`src/rtl/serial_add_ctrl.sv`:
```
// serial_add_ctrl: bit-serial adder that runs one 1-bit full adder over N cycles, LSB first.
// Latency: start sampled at edge k -> done high in the cycle after edge k+N; one op per N+1 cycles.
// Backpressure: none; start is only honoured in IDLE or DONE and is ignored while busy.
//
// Optional feature macro: SERIAL_SUB_EN (adds the sub port and subtract-by-complement logic).
//
// Ports:
//   clk    - rising-edge clock
//   rst_n  - synchronous active-low reset, overrides start
//   start  - request to begin an operation (accepted in IDLE or DONE)
//   a, b   - N-bit operands, sampled only at the accepting edge
//   cin    - carry-in for bit 0, sampled only at the accepting edge
//   sub    - subtract request (only with SERIAL_SUB_EN): sum = a - b, cout = no-borrow
//   busy   - high while bits are being processed
//   done   - one-cycle completion pulse
//   sum    - result, held until the next result load
//   cout   - final carry, held with sum
module serial_add_ctrl #(
  parameter int N = 8
) (
  input  logic         clk,
  input  logic         rst_n,
  input  logic         start,
  input  logic [N-1:0] a,
  input  logic [N-1:0] b,
  input  logic         cin,
`ifdef SERIAL_SUB_EN
  input  logic         sub,
`endif
  output logic         busy,
  output logic         done,
  output logic [N-1:0] sum,
  output logic         cout
);

  localparam int CW = (N > 1) ? $clog2(N) : 1;

  typedef enum logic [1:0] {
    IDLE = 2'd0,
    RUN  = 2'd1,
    DONE = 2'd2
  } state_t;

  state_t        state;
  state_t        next_state;

  logic [N-1:0]  a_sh;
  logic [N-1:0]  b_sh;
  logic [N-1:0]  res_sh;
  logic          carry;
  logic [CW-1:0] cnt;
  logic [N-1:0]  sum_q;
  logic          cout_q;

  logic          accept;
  logic          last_bit;
  logic          bit_s;
  logic          bit_c;
  logic [N-1:0]  b_load;
  logic          c_load;

  // Single full adder on the current LSBs.
  assign bit_s = a_sh[0] ^ b_sh[0] ^ carry;
  assign bit_c = (a_sh[0] & b_sh[0]) | (a_sh[0] & carry) | (b_sh[0] & carry);

  // Subtraction is a + ~b + 1, so only the loaded b and carry differ.
`ifdef SERIAL_SUB_EN
  assign b_load = sub ? ~b : b;
  assign c_load = sub ? 1'b1 : cin;
`else
  assign b_load = b;
  assign c_load = cin;
`endif

  // State register.
  always_ff @(posedge clk) begin
    if (!rst_n) begin
      state <= IDLE;
    end else begin
      state <= next_state;
    end
  end

  // Next-state and output decode.
  always_comb begin
    next_state = state;
    busy       = 1'b0;
    done       = 1'b0;
    accept     = 1'b0;
    last_bit   = 1'b0;
    case (state)
      IDLE: begin
        if (start) begin
          accept     = 1'b1;
          next_state = RUN;
        end
      end
      RUN: begin
        busy = 1'b1;
        if (cnt == CW'(N - 1)) begin
          last_bit   = 1'b1;
          next_state = DONE;
        end
      end
      DONE: begin
        done = 1'b1;
        // A start here re-arms directly, giving the N+1 cycle repeat rate.
        if (start) begin
          accept     = 1'b1;
          next_state = RUN;
        end else begin
          next_state = IDLE;
        end
      end
      default: begin
        next_state = IDLE;
      end
    endcase
  end

  // Datapath: operand shifters, carry, bit counter and result registers.
  always_ff @(posedge clk) begin
    if (!rst_n) begin
      a_sh   <= '0;
      b_sh   <= '0;
      res_sh <= '0;
      carry  <= 1'b0;
      cnt    <= '0;
      sum_q  <= '0;
      cout_q <= 1'b0;
    end else if (accept) begin
      a_sh   <= a;
      b_sh   <= b_load;
      carry  <= c_load;
      cnt    <= '0;
    end else if (state == RUN) begin
      a_sh   <= a_sh >> 1;
      b_sh   <= b_sh >> 1;
      // Sum bits enter from the MSB side so bit 0 ends up at position 0 after N shifts.
      res_sh <= {bit_s, res_sh[N-1:1]};
      carry  <= bit_c;
      cnt    <= cnt + CW'(1);
      if (last_bit) begin
        sum_q  <= {bit_s, res_sh[N-1:1]};
        cout_q <= bit_c;
      end
    end
  end

  // Outputs only move on the final-bit edge, so they are stable through RUN.
  assign sum  = sum_q;
  assign cout = cout_q;

endmodule

```
`config.mk`:
```
export PLATFORM = ihp-sg13g2
export DESIGN_NAME = serial_add_ctrl
export DESIGN_NICKNAME = d
export VERILOG_FILES = /design/src/rtl/serial_add_ctrl.sv
export SDC_FILE = /design/constraint.sdc
export NUM_CORES = 1
export LEC_CHECK = 0
export ABC_AREA = 1
export BUFFER_PORTS_ARGS = -buffer_cell sg13g2_buf_2
export CORE_ASPECT_RATIO = 0.7
export CORE_MARGIN = 20
export CORE_UTILIZATION = 45
export CTS_CLUSTER_SIZE = 7
export DETAILED_ROUTE_END_ITERATION = 7
export PLACE_DENSITY_LB_ADDON = 0.3
export SYNTH_ARGS = -nofsm -noshare
export SYNTH_HDL_FRONTEND = slang
export SYNTH_SLANG_ARGS = --single-unit
export TNS_END_PERCENT = 100
```
`constraint.sdc`:
```
create_clock -name clk -period 0.9 [get_ports clk]
set_input_delay 0.09 -clock clk [delete_from_list [all_inputs] [get_ports clk]]
set_output_delay 0.09 -clock clk [all_outputs]
set_load 0.05 [all_outputs]
```
# After elaboration in Yosys (flattened, before gate mapping)

Index checks and enable logic that the tools add are counted.

Reduce and logical (&&, ||, !) cells: 7
Add/sub/neg operators: 1
Mux-type cells: 16
Bitwise gates (word level): 9
Equality and inequality tests: 5

Operators by type and width:

| operator                                                         | count |
|---|---|
| 8-bit 2-to-1 mux                                                 | 4 |
| 1-bit 2-to-1 mux                                                 | 9 |
| 2-bit one-hot mux with 3 select lines                            | 1 |
| 2-bit 2-to-1 mux                                                 | 2 |
| 2-bit inequality test (second input constant)                    | 2 |
| 2-bit AND reduction                                              | 2 |
| 2-bit OR reduction                                               | 2 |
| 3-bit by 1-bit adder with 3-bit output (second input constant)   | 1 |
| 1-bit bitwise AND                                                | 3 |
| 3-bit == test (second input constant)                            | 1 |
| 3-bit AND reduction                                              | 1 |
| 2-bit by 1-bit == test with 1-bit output (second input constant) | 1 |
| 2-bit == test (second input constant)                            | 1 |
| 2-bit logical NOT                                                | 1 |
| 1-bit NOT                                                        | 2 |
| 1-bit bitwise OR                                                 | 2 |
| 2-bit nonzero test                                               | 1 |
| 1-bit bitwise XOR                                                | 2 |

Register bits after elaboration: 39
Bits of input ports: 20

# Depth between registers and ports, before layout

Gate-level depths: netlist (run 1).

Word-level depth: 5
Depth in mapped cells: 8
Mapped depth without buffers: 7

# Worst setup path after synthesis (run 1)

OpenSTA, ideal clock, no wires.

Path type: reg2reg
Start point: register state[1]
End point: register cout_q (netlist: cout)
Data arrival time: 707 ps
Setup slack: 70 ps
Required time: 777 ps
Cell stages (with the launch flop): 9
Cells stage by stage: dfrbpq_1 > inv_2 > nand2_2 > inv_4 > nand2_2 > buf_4 > nor2_2 > a21oi_1 > nor2_1

Word-level cells in the longest chain between the ends: 5

RTL lines:

| element                                                   | line | RTL |
|---|---|---|
| from (decl)                                               | 44   | `state_t state;` |
| from (signal assigned)                                    | 80   | `state <= next_state;` |
| 2-bit == test / 2-bit logical NOT (equally long branches) | 91   | `case (state)` |
| 2-bit OR reduction (no line)                              | -    |  |
| 1-bit 2-to-1 mux                                          | -    |  |
| 1-bit NOT (no line)                                       | -    |  |
| 3-bit AND reduction (no line) *                           | -    |  |
| to (signal assigned)                                      | 145  | `cout_q <= bit_c;` |
| to (decl)                                                 | 53   | `logic cout_q;` |

Every way passes the cells marked *; elsewhere a longest branch is shown, timed or not.
A chain may end at the register's enable or synchronous reset.

# Final worst setup path (run 1)

Start point: register state[1]
End point: register cnt[2]

Word-level cells in the longest chain between the ends: 4

RTL lines:

| element                                                   | line | RTL |
|---|---|---|
| 2-bit == test / 2-bit logical NOT (equally long branches) | 91   |  |
| 2-bit OR reduction (no line)                              | -    |  |
| 1-bit 2-to-1 mux                                          | -    |  |
| 2-bit OR reduction (no line)                              | -    |  |
| to (signal assigned)                                      | 142  | `cnt <= cnt + CW'(1);` |
| to (decl)                                                 | 51   | `logic [CW-1:0] cnt;` |

Parallel ways exist; a longest one is shown, timed or not.

==> metrics.md, run 1 <==
| Metric | Value |
|---|---|
| Outcome | `finished, final reports clean` |
| Fin crit period | `0.865 ns` |
| Height of the die | `111 um` |
| Final antenna diode count | `0` |
| Wirelength per Cell | `19.7 um` |
| Number of different library cells in the post-synthesis netlist | `19` |
| Number of cells produced by synthesis | `202` |
| Filler cells | `344` |
| Post-Place Setup Slack | `0.0128 ns` |
| Peak fanout along the critical path | `4` |
| Worst-Skew Late Latency | `0.23 ns` |
| Number of nets in the layout | `319` |
| Area contributors post-synth | `sg13g2_dfrbpq_1 58%, sg13g2_nor2_1 8.2%, sg13g2_a21oi_1 5.4%, sg13g2_nand2_1 5.2%, sg13g2_nor3_1 4.8%` |
| Total wire length | `5900 um` |
| Min-delay worst type | `primary input to register` |
| Sw frac | `0.172` |
| Depth of the worst register-to-register path | `7` |
| Final HPWL DP | `4550 um` |
| Area fraction of the dominant cell type after synthesis | `0.582` |
| Maximum number of buffers from clock root to sink | `2` |
| Core region area | `6450 um2` |
| Total power | `0.00353 W` |
| Total net switching power | `0.000605 W` |
| Clock tree from TritonCTS | `built` |
| Internal power summed over all cells | `0.00292 W` |
| Total overflow reported by the global router | `0` |
| Hold Path Cell Cnt | `3` |
| Area of all placed cells without fillers | `4170 um2` |
| Maxcap violations | `0` |
| Number of buffers inserted by port buffering | `30` |
| Hold violation total from the final report | `0` |
| Starting Density | `0.496` |
| Setup Viol. Count Final | `0` |
| H-tree Lvls | `3` |
| Number of DRC violations after detailed-routing iteration 0 | `96` |
| Peak Freq | `1.16 GHz` |
| Metal3 routed wirelength | `2920 um` |
| Placement-stage cell area | `3880 um2` |
| Setup repair after global routing missed its margin | `true` |
| Sum of Metal4 wire segment lengths after detailed routing | `75 um` |
| Required time worst endpoint | `1.00 ns` |
| Maximum number of pins on one net before global-route repair | `9` |
| Worst-case headroom to the max-slew limit | `0.933` |
| Most used flip-flop cell after synthesis | `sg13g2_dfrbpq_1` |
| Kind of capture point of the worst setup path | `register` |
| Die width | `141 um` |
| DRC Markers | `0` |
| Relative contribution of combinational cells to total power | `0.096` |
| Actual slew at the worst max-slew pin | `0.169 ns` |
| Most frequent cells after synthesis | `38 x sg13g2_dfrbpq_1, 36 x sg13g2_nor2_1, 23 x sg13g2_nand2_1` |
| Rows | `17` |
| Sequential share of power | `0.693` |
| Overall die area | `15600 um2` |
| Largest voltage drop on the vdd net | `8.47 mV` |
| Placed instance count | `282` |
| Layout-stage area growth over the synthesis result | `30.5%` |
| Total routed wire length on the Metal2 layer | `2910 um` |
| Final standard cell count with taps included and fillers excluded | `299` |
| Clock edge transition at the registers on the reported setup and hold paths | `0.04 ns` |
| Vias after detailed routing | `1508` |
| Number of iterations in the first detailed-routing pass | `4` |
| Initial antenna violation count | `0` |
| Vias in the first global route | `1591` |
| Sequential area share after synthesis | `0.582` |
| Dominant cell type by area after synthesis | `sg13g2_dfrbpq_1` |
| Pwr per Cell Area | `844 nW/um2` |
| Clock buffers created by TritonCTS | `9` |
| First-pass GRT wire length | `9190 um` |
| Hold bufs inserted after CTS | `0` |
| Tapcell count | `0` |
| Antenna Violating Nets Remaining | `0` |
| Fin crit share | `0.961` |
| Startpoint class of the critical path | `register` |
| Portion of total power attributed to the clock network | `0.211` |
| Final-report max-slew violation count | `0` |
| WS Path Type | `register to register` |
| Fraction of layout cells with a size suffix above 1 | `0.244` |
| Number of warnings reported in the yosys synthesis log | `1` |
| Endpoint arrival time on the critical path | `0.96 ns` |
| Io pins | `31` |
| PnR worst setup slack | `0.0352 ns` |
| CTS root buffer | `sg13g2_buf_4` |
| CTS sink count | `38` |
| Average cell area after synthesis | `15.8 um2` |
| Post-synth design cell area | `3200 um2` |
| Leak | `162 nW` |
| Total Routing Usage GR | `0.0543` |
| Top-count cell post-synth | `sg13g2_dfrbpq_1` |
| Number of storage elements in the synthesis netlist | `38` |
| Setup clock skew after layout | `0.00449 ns` |
| Placer congestion estimate | `0.505` |
| Routed via count divided by cell count | `5.04` |
| Number of max-fanout violations in the final report | `0` |
## power by group through the flow
stage | Clock (W) | Combinational, W | Sequential (W)
2_1_floorplan | 0 | 0.000186 | 0.00245
3_3_place_gp | 0 | 0.000283 | 0.00246
3_5_place_dp | 0 | 0.000290 | 0.00247
4_1_cts | 0.000764 | 0.000302 | 0.00244
5_1_grt | 0.000821 | 0.000380 | 0.00245
6_report | 0.000744 | 0.000340 | 0.00244
## registers in the layout, summed over array words and instances, names as in the netlist
name,count
res_sh,7
a_sh,8
cnt,3
carry,1
cout,1
b_sh,8
state,2
sum,8
## metal layers
metal   track usage  share of wire  vias to the layer above
Metal2        0.116           0.49                      639
Metal1            -              -                      847
Metal4            0          0.013                        0
Metal3        0.102           0.49                       22
Metal5            0              0                        -
## through the flow
step | hold slack [ns] | utilization | TNS [ns]
finish | 0.0640 | 0.648 | 0
global route | 0.0517 | 0.648 | -0.0637
CTS | 0.0542 | 0.628 | 0
detailed placement | 0.288 | 0.601 | 0
global placement | 0.280 | 0.601 | 0
floorplan | 0.218 | - | 0
## critical path, cell delays in order, from the launching register on
cell and delay (ns):
sg13g2_dfrbpq_2 0.19, sg13g2_inv_2 0.03, sg13g2_nand2_2 0.10, sg13g2_buf_2 0.12, sg13g2_nor2_2 0.07, sg13g2_and2_1 0.11
sg13g2_nor2_1 0.04, sg13g2_nor3_1 0.07
## cell families (layout without fill, tap and decap cells)
family          count (synthesis)  after routing  share of synthesized area
compound gates                 41             41                      0.119
buf+inv                        28             88                     0.0607
flops                          38             38                      0.582
other cells                     1             38                    0.00227
simple gates                   94             94                      0.236
## path summary, 6_finish.rpt
kind,from,slack (ns),end
worst min-delay path,a[7],0.06,a_sh[7]
worst max-delay path,state[1],0.04,cnt[2]
worst min register to register,res_sh[1],0.30,res_sh[1]
worst max register to register,state[1],0.04,cnt[2]
## cell type report
| cell class | count | area [um2] | share of cell area |
|---|---|---|---|
| Inverter | 20 | 127 | 0.0304 |
| Clock buffer | 9 | 131 | 0.0313 |
| Sequential cell | 38 | 1870 | 0.447 |
| Multi-Input combinational cell | 135 | 1170 | 0.279 |
| Tie cell | 38 | 276 | 0.0661 |
| Clock inverter | 2 | 10.9 | 0.00261 |
| Timing Repair Buffer | 57 | 599 | 0.143 |
## placed cells by master (no fill, tap or decap), types with 15 or more instances in the layout
master / synthesis / layout
sg13g2_dfrbpq_1: 38 / 36
sg13g2_inv_1: 15 / 16
sg13g2_tiehi: 1 / 38
sg13g2_nor2_1: 36 / 34
sg13g2_o21ai_1: 17 / 17
sg13g2_buf_2: 4 / 36
sg13g2_nand2_1: 23 / 22
sg13g2_nor3_1: 17 / 15
sg13g2_a21oi_1: 19 / 18
## timing repair
item / in CTS / in global routing
pin swaps: 0 / 5
gates resized for setup: 5 / 19
cloned: 0 / 0
setup endpoints to repair: 2 / 25
setup buffers: 1 / 6
(Power assumes the default switching activity.)
==> inputs of run 2 (changes only) <==
- clock period: 0.9 -> 0.82 ns (I/O delays scaled with it)
==> run 2 against run 1 <==
- the flow now finishes with violations (negative setup slack)
- worst setup slack lost 0.11 ns
- die area unchanged
- highest routed layer unchanged
- critical endpoint is now cout
- cell count is 4.7% higher
==> metrics.md, run 2 (synthesized netlist as in run 1, its figures left out) <==
| Metric | Value |
|---|---|
| Height of the die | `111 um (unchanged)` |
| Clock edge transition at the registers on the reported setup and hold paths | `0.04 ns (about the same)` |
| Layout-stage area growth over the synthesis result | `45.5% (was 30.5%)` |
| Maximum number of buffers from clock root to sink | `2 (unchanged)` |
| WS Path Type | `register to register (unchanged)` |
| Initial antenna violation count | `0 (unchanged)` |
| Tapcell count | `0 (unchanged)` |
| Actual slew at the worst max-slew pin | `0.200 ns (was 0.169 ns)` |
| Io pins | `31 (unchanged)` |
| Routed via count divided by cell count | `4.95 (was 5.04)` |
| Area of all placed cells without fillers | `4660 um2 (was 4170 um2)` |
| Total Routing Usage GR | `0.0569 (was 0.0543)` |
| Leak | `147 nW (was 162 nW)` |
| Startpoint class of the critical path | `register (unchanged)` |
| Setup repair after global routing missed its margin | `true (unchanged)` |
| CTS root buffer | `sg13g2_buf_4 (unchanged)` |
| Total wire length | `6400 um (was 5900 um)` |
| Total power | `0.00398 W (was 0.00353 W)` |
| Number of buffers inserted by port buffering | `30 (unchanged)` |
| Clock buffers created by TritonCTS | `9 (unchanged)` |
| Final antenna diode count | `0 (unchanged)` |
| Maxcap violations | `0 (unchanged)` |
| Worst-case headroom to the max-slew limit | `0.920 (was 0.933)` |
| Fraction of layout cells with a size suffix above 1 | `0.351 (was 0.244)` |
| Required time worst endpoint | `0.92 ns (was 1.00 ns)` |
| Metal3 routed wirelength | `2880 um (was 2920 um)` |
| Rows | `17 (unchanged)` |
| Post-Place Setup Slack | `-0.0475 ns (was 0.0128 ns)` |
| Fin crit period | `0.899 ns (was 0.865 ns)` |
| Hold bufs inserted after CTS | `0 (unchanged)` |
| Antenna Violating Nets Remaining | `0 (unchanged)` |
| Placer congestion estimate | `0.505 (about the same)` |
| Worst-Skew Late Latency | `0.22 ns (was 0.23 ns)` |
| Overall die area | `15600 um2 (unchanged)` |
| Peak fanout along the critical path | `6 (was 4)` |
| Setup clock skew after layout | `0.00306 ns (was 0.00449 ns)` |
| Final HPWL DP | `4550 um (about the same)` |
| Peak Freq | `1.11 GHz (was 1.16 GHz)` |
| Setup Viol. Count Final | `29 (was 0)` |
| Sum of Metal4 wire segment lengths after detailed routing | `80 um (was 75 um)` |
| Number of DRC violations after detailed-routing iteration 0 | `67 (was 96)` |
| Total overflow reported by the global router | `0 (unchanged)` |
| Clock tree from TritonCTS | `built (unchanged)` |
| PnR worst setup slack | `-0.0793 ns (was 0.0352 ns)` |
| Kind of capture point of the worst setup path | `register (unchanged)` |
| First-pass GRT wire length | `9730 um (was 9190 um)` |
| Number of max-fanout violations in the final report | `0 (unchanged)` |
| Min-delay worst type | `primary input to register (unchanged)` |
| Violations in the final reports | `negative setup slack` |
| Largest voltage drop on the vdd net | `8.40 mV (was 8.47 mV)` |
| Final-report max-slew violation count | `0 (unchanged)` |
| Placement-stage cell area | `3960 um2 (was 3880 um2)` |
| H-tree Lvls | `3 (unchanged)` |
| Endpoint arrival time on the critical path | `1.00 ns (was 0.96 ns)` |
| Number of nets in the layout | `333 (was 319)` |
| Starting Density | `0.496 (unchanged)` |
| Total negative slack for setup checks | `-1.16 ns (was 0 ns)` |
| CTS sink count | `38 (unchanged)` |
| Wirelength per Cell | `20.4 um (was 19.7 um)` |
| Vias in the first global route | `1641 (was 1591)` |
| Filler cells | `291 (was 344)` |
| Number of iterations in the first detailed-routing pass | `4 (unchanged)` |
| Maximum number of pins on one net before global-route repair | `9 (unchanged)` |
| Total routed wire length on the Metal2 layer | `3430 um (was 2910 um)` |
| DRC Markers | `0 (unchanged)` |
| Commonest non-fill, non-tap cells in the layout | `38 x sg13g2_tiehi, 36 x sg13g2_dfrbpq_1, 32 x sg13g2_buf_2 (was 38 x sg13g2_tiehi, 36 x sg13g2_dfrbpq_1, 36 x sg13g2_buf_2)` |
| Core region area | `6450 um2 (unchanged)` |
| Fin crit share | `1.10 (was 0.961)` |
| Pwr per Cell Area | `854 nW/um2 (was 844 nW/um2)` |
| Hold violation total from the final report | `0 (unchanged)` |
| Commonest non-fill, non-tap cell in the layout | `sg13g2_tiehi (unchanged)` |
| Outcome | `complete, but fails checks (was finished, final reports clean)` |
| Vias after detailed routing | `1549 (was 1508)` |
| Die width | `141 um (unchanged)` |
run 2: cell count changes in the layout (fill, tap and decap cells not counted), moves of 5 or more:
cell and change:
sg13g2_nor2_1 -16, sg13g2_nor2_2 +16, sg13g2_nor3_1 -12, sg13g2_nor3_2 +12, sg13g2_buf_1 +11, sg13g2_buf_16 +5
run 2: routing by layer:
layer	track usage	vias up	share of wire
Metal5	0	-	0
Metal4	0	0	0.013
Metal3	0.104	20	0.45
Metal2	0.126	654	0.54
Metal1	-	875	-
run 2: worst max-delay path, stage by stage (launching register included):
cell	delay, ns
sg13g2_dfrbpq_2	0.19
sg13g2_inv_2	0.03
sg13g2_nand2_2	0.11
sg13g2_inv_4	0.06
sg13g2_nand2_2	0.11
sg13g2_buf_8	0.11
sg13g2_nor2_2	0.05
sg13g2_a21oi_1	0.04
sg13g2_nor2_1	0.07
run 2: repair_timing:
item,in CTS,in global routing
setup buffers,5,8
endpoints found under the hold margin,0,0
pin swaps,14,19
setup endpoints to repair,29,37
resized for setup,31,40
gates cloned,0,0
run 2: worst paths after layout:
path / to / slack [ns] / cells past startpoint / startpoint
hold / removal: a_sh[7] / 0.06 / 3 / a[7]
hold reg to reg: res_sh[1] / 0.30 / 2 / res_sh[1]
setup reg to reg: cout / -0.08 / 8 / state[1]
setup / recovery: cout / -0.08 / 8 / state[1]
run 2: area by class of cell:
type / instances / area [um2] / area share
sequential: 38 / 1870 / 0.401
multi-input combinational: 135 / 1340 / 0.287
timing repair buffer: 71 / 907 / 0.195
tie: 38 / 276 / 0.0592
clock buffer: 9 / 131 / 0.0281
inverter: 20 / 131 / 0.0281
clock inverter: 2 / 10.9 / 0.00234
run 2: stage by stage:
step / hold slack (ns) / cells / util
2_1_floorplan: 0.210 / 239 / -
4_1_cts: 0.0483 / 305 / 0.673
3_3_place_gp: 0.284 / 291 / 0.614
3_5_place_dp: 0.286 / 291 / 0.614
5_1_grt: 0.0343 / 313 / 0.722
6_report: 0.0596 / 313 / 0.722
run 2: where the power goes:
part	switching [W]	internal [W]	total [W]
logic	0.000245	0.000232	0.000477
registers	0.0000462	0.00264	0.00268
clock network	0.000408	0.000409	0.000817
==> inputs of run 3 (changes only) <==
- CAP_MARGIN: not set -> 10
- PLACE_DENSITY: not set -> 0.7
- PLACE_DENSITY_LB_ADDON: 0.3 -> not set
==> run 3 against run 2 <==
- the run still ends with negative setup slack unresolved
- clock skew rose by 0.0013 ns
- die area did not move
- first-iteration DRC count rose by 4.5%
- non-clock buffer count rose by 5
- count of clock-buffer cells in the layout did not move
==> metrics.md, run 3 (synthesized netlist as in run 1, its figures left out) <==
| Metric | Value |
|---|---|
| Vias in the first global route | `1656 (was 1641)` |
| Total net switching power | `0.000724 W (was 0.000700 W)` |
| CTS sink count | `38 (unchanged)` |
| Kind of capture point of the worst setup path | `register (unchanged)` |
| Fin crit period | `0.937 ns (was 0.899 ns)` |
| Number of DRC violations after detailed-routing iteration 0 | `70 (was 67)` |
| Smallest hold slack | `0.0552 ns (was 0.0596 ns)` |
| Setup Viol. Count Final | `39 (was 29)` |
| Rows | `17 (unchanged)` |
| Total overflow reported by the global router | `0 (unchanged)` |
| WHS Endpoint | `a_sh[7] (unchanged)` |
| Startpoint class of the critical path | `register (unchanged)` |
| Sequential share of power | `0.666 (was 0.675)` |
| Depth of the worst register-to-register path | `9 (was 8)` |
| Sw frac | `0.180 (was 0.176)` |
| PnR worst setup slack | `-0.117 ns (was -0.0793 ns)` |
| Wirelength per Cell | `21.1 um (was 20.4 um)` |
| Placement-stage cell area | `4050 um2 (was 3960 um2)` |
| Actual slew at the worst max-slew pin | `0.183 ns (was 0.200 ns)` |
| Metal3 routed wirelength | `3130 um (was 2880 um)` |
| Die width | `141 um (unchanged)` |
| Number of nets in the layout | `338 (was 333)` |
| Total wire length | `6720 um (was 6400 um)` |
| Hold violation total from the final report | `0 (unchanged)` |
| Maximum number of pins on one net before global-route repair | `9 (unchanged)` |
| Largest voltage drop on the vdd net | `7.83 mV (was 8.40 mV)` |
| Setup repair after global routing missed its margin | `true (unchanged)` |
| Initial antenna violation count | `0 (unchanged)` |
| Leak | `141 nW (was 147 nW)` |
| Hold Path Cell Cnt | `3 (unchanged)` |
| Commonest non-fill, non-tap cell in the layout | `sg13g2_tiehi (unchanged)` |
| Peak Freq | `1.07 GHz (was 1.11 GHz)` |
| Pwr per Cell Area | `847 nW/um2 (was 854 nW/um2)` |
| Final HPWL DP | `4940 um (was 4550 um)` |
| First-pass GRT wire length | `10200 um (was 9730 um)` |
| Fin crit share | `1.14 (was 1.10)` |
| Maximum number of buffers from clock root to sink | `2 (unchanged)` |
| Portion of total power attributed to the clock network | `0.206 (was 0.205)` |
| Min-delay worst type | `primary input to register (unchanged)` |
| Violations in the final reports | `negative setup slack (unchanged)` |
| Internal power summed over all cells | `0.00330 W (was 0.00328 W)` |
| Endpoint arrival time on the critical path | `1.04 ns (was 1.00 ns)` |
| Antenna Violating Nets Remaining | `0 (unchanged)` |
| Number of iterations in the first detailed-routing pass | `4 (unchanged)` |
| Layout-stage area growth over the synthesis result | `48.6% (was 45.5%)` |
| H-tree Lvls | `3 (unchanged)` |
| Overall die area | `15600 um2 (unchanged)` |
| Number of max-fanout violations in the final report | `0 (unchanged)` |
| Fraction of layout cells with a size suffix above 1 | `0.368 (was 0.351)` |
| Worst-Skew Late Latency | `0.23 ns (was 0.22 ns)` |
| Commonest non-fill, non-tap cells in the layout | `38 x sg13g2_tiehi, 37 x sg13g2_dfrbpq_1, 37 x sg13g2_buf_2 (was 38 x sg13g2_tiehi, 36 x sg13g2_dfrbpq_1, 32 x sg13g2_buf_2)` |
| Final antenna diode count | `0 (unchanged)` |
| Routed via count divided by cell count | `4.93 (was 4.95)` |
| Total Routing Usage GR | `0.0601 (was 0.0569)` |
| Hold bufs inserted after CTS | `0 (unchanged)` |
| Core region area | `6450 um2 (unchanged)` |
| Worst R2R End | `sum[7] (was cout)` |
| Maxcap violations | `0 (unchanged)` |
| Vias after detailed routing | `1568 (was 1549)` |
| Worst-case headroom to the max-slew limit | `0.927 (was 0.920)` |
| Clock tree from TritonCTS | `built (unchanged)` |
| Required time worst endpoint | `0.93 ns (was 0.92 ns)` |
| Setup slack of the worst register-to-register path | `-0.12 ns (was -0.08 ns)` |
| Clock edge transition at the registers on the reported setup and hold paths | `0.04 ns (about the same)` |
| Clock buffers created by TritonCTS | `9 (unchanged)` |
| Placer congestion estimate | `0.512 (was 0.505)` |
| Relative contribution of combinational cells to total power | `0.128 (was 0.120)` |
| Source of the worst register-to-register timing path | `state[1] (unchanged)` |
| WS Path Type | `register to register (unchanged)` |
| CTS root buffer | `sg13g2_buf_4 (unchanged)` |
| Number of buffers inserted by port buffering | `30 (unchanged)` |
| Tapcell count | `0 (unchanged)` |
| Starting Density | `0.496 (unchanged)` |
| Outcome | `complete, but fails checks (unchanged)` |
| Setup clock skew after layout | `0.00433 ns (was 0.00306 ns)` |
| Area of all placed cells without fillers | `4750 um2 (was 4660 um2)` |
| Total routed wire length on the Metal2 layer | `3510 um (was 3430 um)` |
| DRC Markers | `0 (unchanged)` |
| Io pins | `31 (unchanged)` |
| Post-Place Setup Slack | `-0.117 ns (was -0.0475 ns)` |
| Sum of Metal4 wire segment lengths after detailed routing | `81 um (was 80 um)` |
| Peak fanout along the critical path | `7 (was 6)` |
| Height of the die | `111 um (unchanged)` |
| Final-report max-slew violation count | `0 (unchanged)` |
| Hold Startpoint | `a[7] (unchanged)` |
run 3: cell count changes in the layout (fill, tap and decap cells not counted), moves of 2 or more:
cell,delta
sg13g2_buf_16,-2
sg13g2_buf_2,+5
sg13g2_nor3_1,+2
sg13g2_nand2_2,+2
sg13g2_buf_4,-3
sg13g2_nor3_2,-2
sg13g2_nand2_1,-2
sg13g2_nor2_1,+2
sg13g2_buf_1,-4
sg13g2_a21oi_1,-3
sg13g2_nor2_2,-2
sg13g2_a21oi_2,+3
sg13g2_buf_8,+9
run 3: how the worst max path moves through the flow:
stage,from,end,depth (start not counted)
after floorplan,state[1],cout,8
after global placement,state[1],a_sh[6],8
after detailed placement,state[1],a_sh[6],8
after CTS,state[1],a_sh[6],7
after global routing,state[1],cout,9
final,state[1],sum[7],9
run 3: critical path: stages (launching register included):
cell	delay [ns]
sg13g2_dfrbpq_1	0.19
sg13g2_inv_2	0.04
sg13g2_nand2_2	0.09
sg13g2_buf_8	0.11
sg13g2_inv_8	0.03
sg13g2_nand2_2	0.11
sg13g2_buf_8	0.12
sg13g2_nand2b_1	0.04
sg13g2_nand2_1	0.04
sg13g2_a21oi_1	0.06
run 3: final cells by class:
cell class / count / area (um2)
Fill cell: 295 / 1690
Timing Repair Buffer: 76 / 1000
Clock inverter: 2 / 10.9
Clock buffer: 9 / 131
Tie cell: 38 / 276
Sequential cell: 38 / 1860
Inverter: 20 / 136
Multi-Input combinational cell: 135 / 1340
run 3: metrics by stage:
step	util	std cells	power (W)	TNS [ns]
floorplan	-	239	0.00290	-0.00285
global placement	0.629	296	0.00305	-0.466
detailed placement	0.629	296	0.00307	-1.37
CTS	0.677	311	0.00392	-1.48
global route	0.737	318	0.00417	-4.49
finish	0.737	318	0.00403	-2.39
run 3: per-layer routing:
| metal | share of wire | GRT usage | vias to the layer above |
|---|---|---|---|
| Metal5 | 0 | 0 | - |
| Metal4 | 0.012 | 0 | 0 |
| Metal3 | 0.47 | 0.104 | 21 |
| Metal2 | 0.52 | 0.140 | 662 |
| Metal1 | - | - | 885 |
run 3: power by group through the flow:
stage / clock (W) / sequential [W] / combinational [W]
after floorplan: 0 / 0.00269 / 0.000205
final: 0.000827 / 0.00268 / 0.000516
after global placement: 0 / 0.00270 / 0.000350
after CTS: 0.000845 / 0.00268 / 0.000394
after global routing: 0.000911 / 0.00269 / 0.000566
after detailed placement: 0 / 0.00270 / 0.000362
run 3: repair_timing:
| action | CTS | global route |
|---|---|---|
| setup buffers | 5 | 8 |
| gates resized for setup | 24 | 48 |
| endpoints found under the hold margin | 0 | 0 |
| pin swaps | 12 | 18 |
| setup endpoints to repair | 32 | 40 |
| cloned | 0 | 0 |
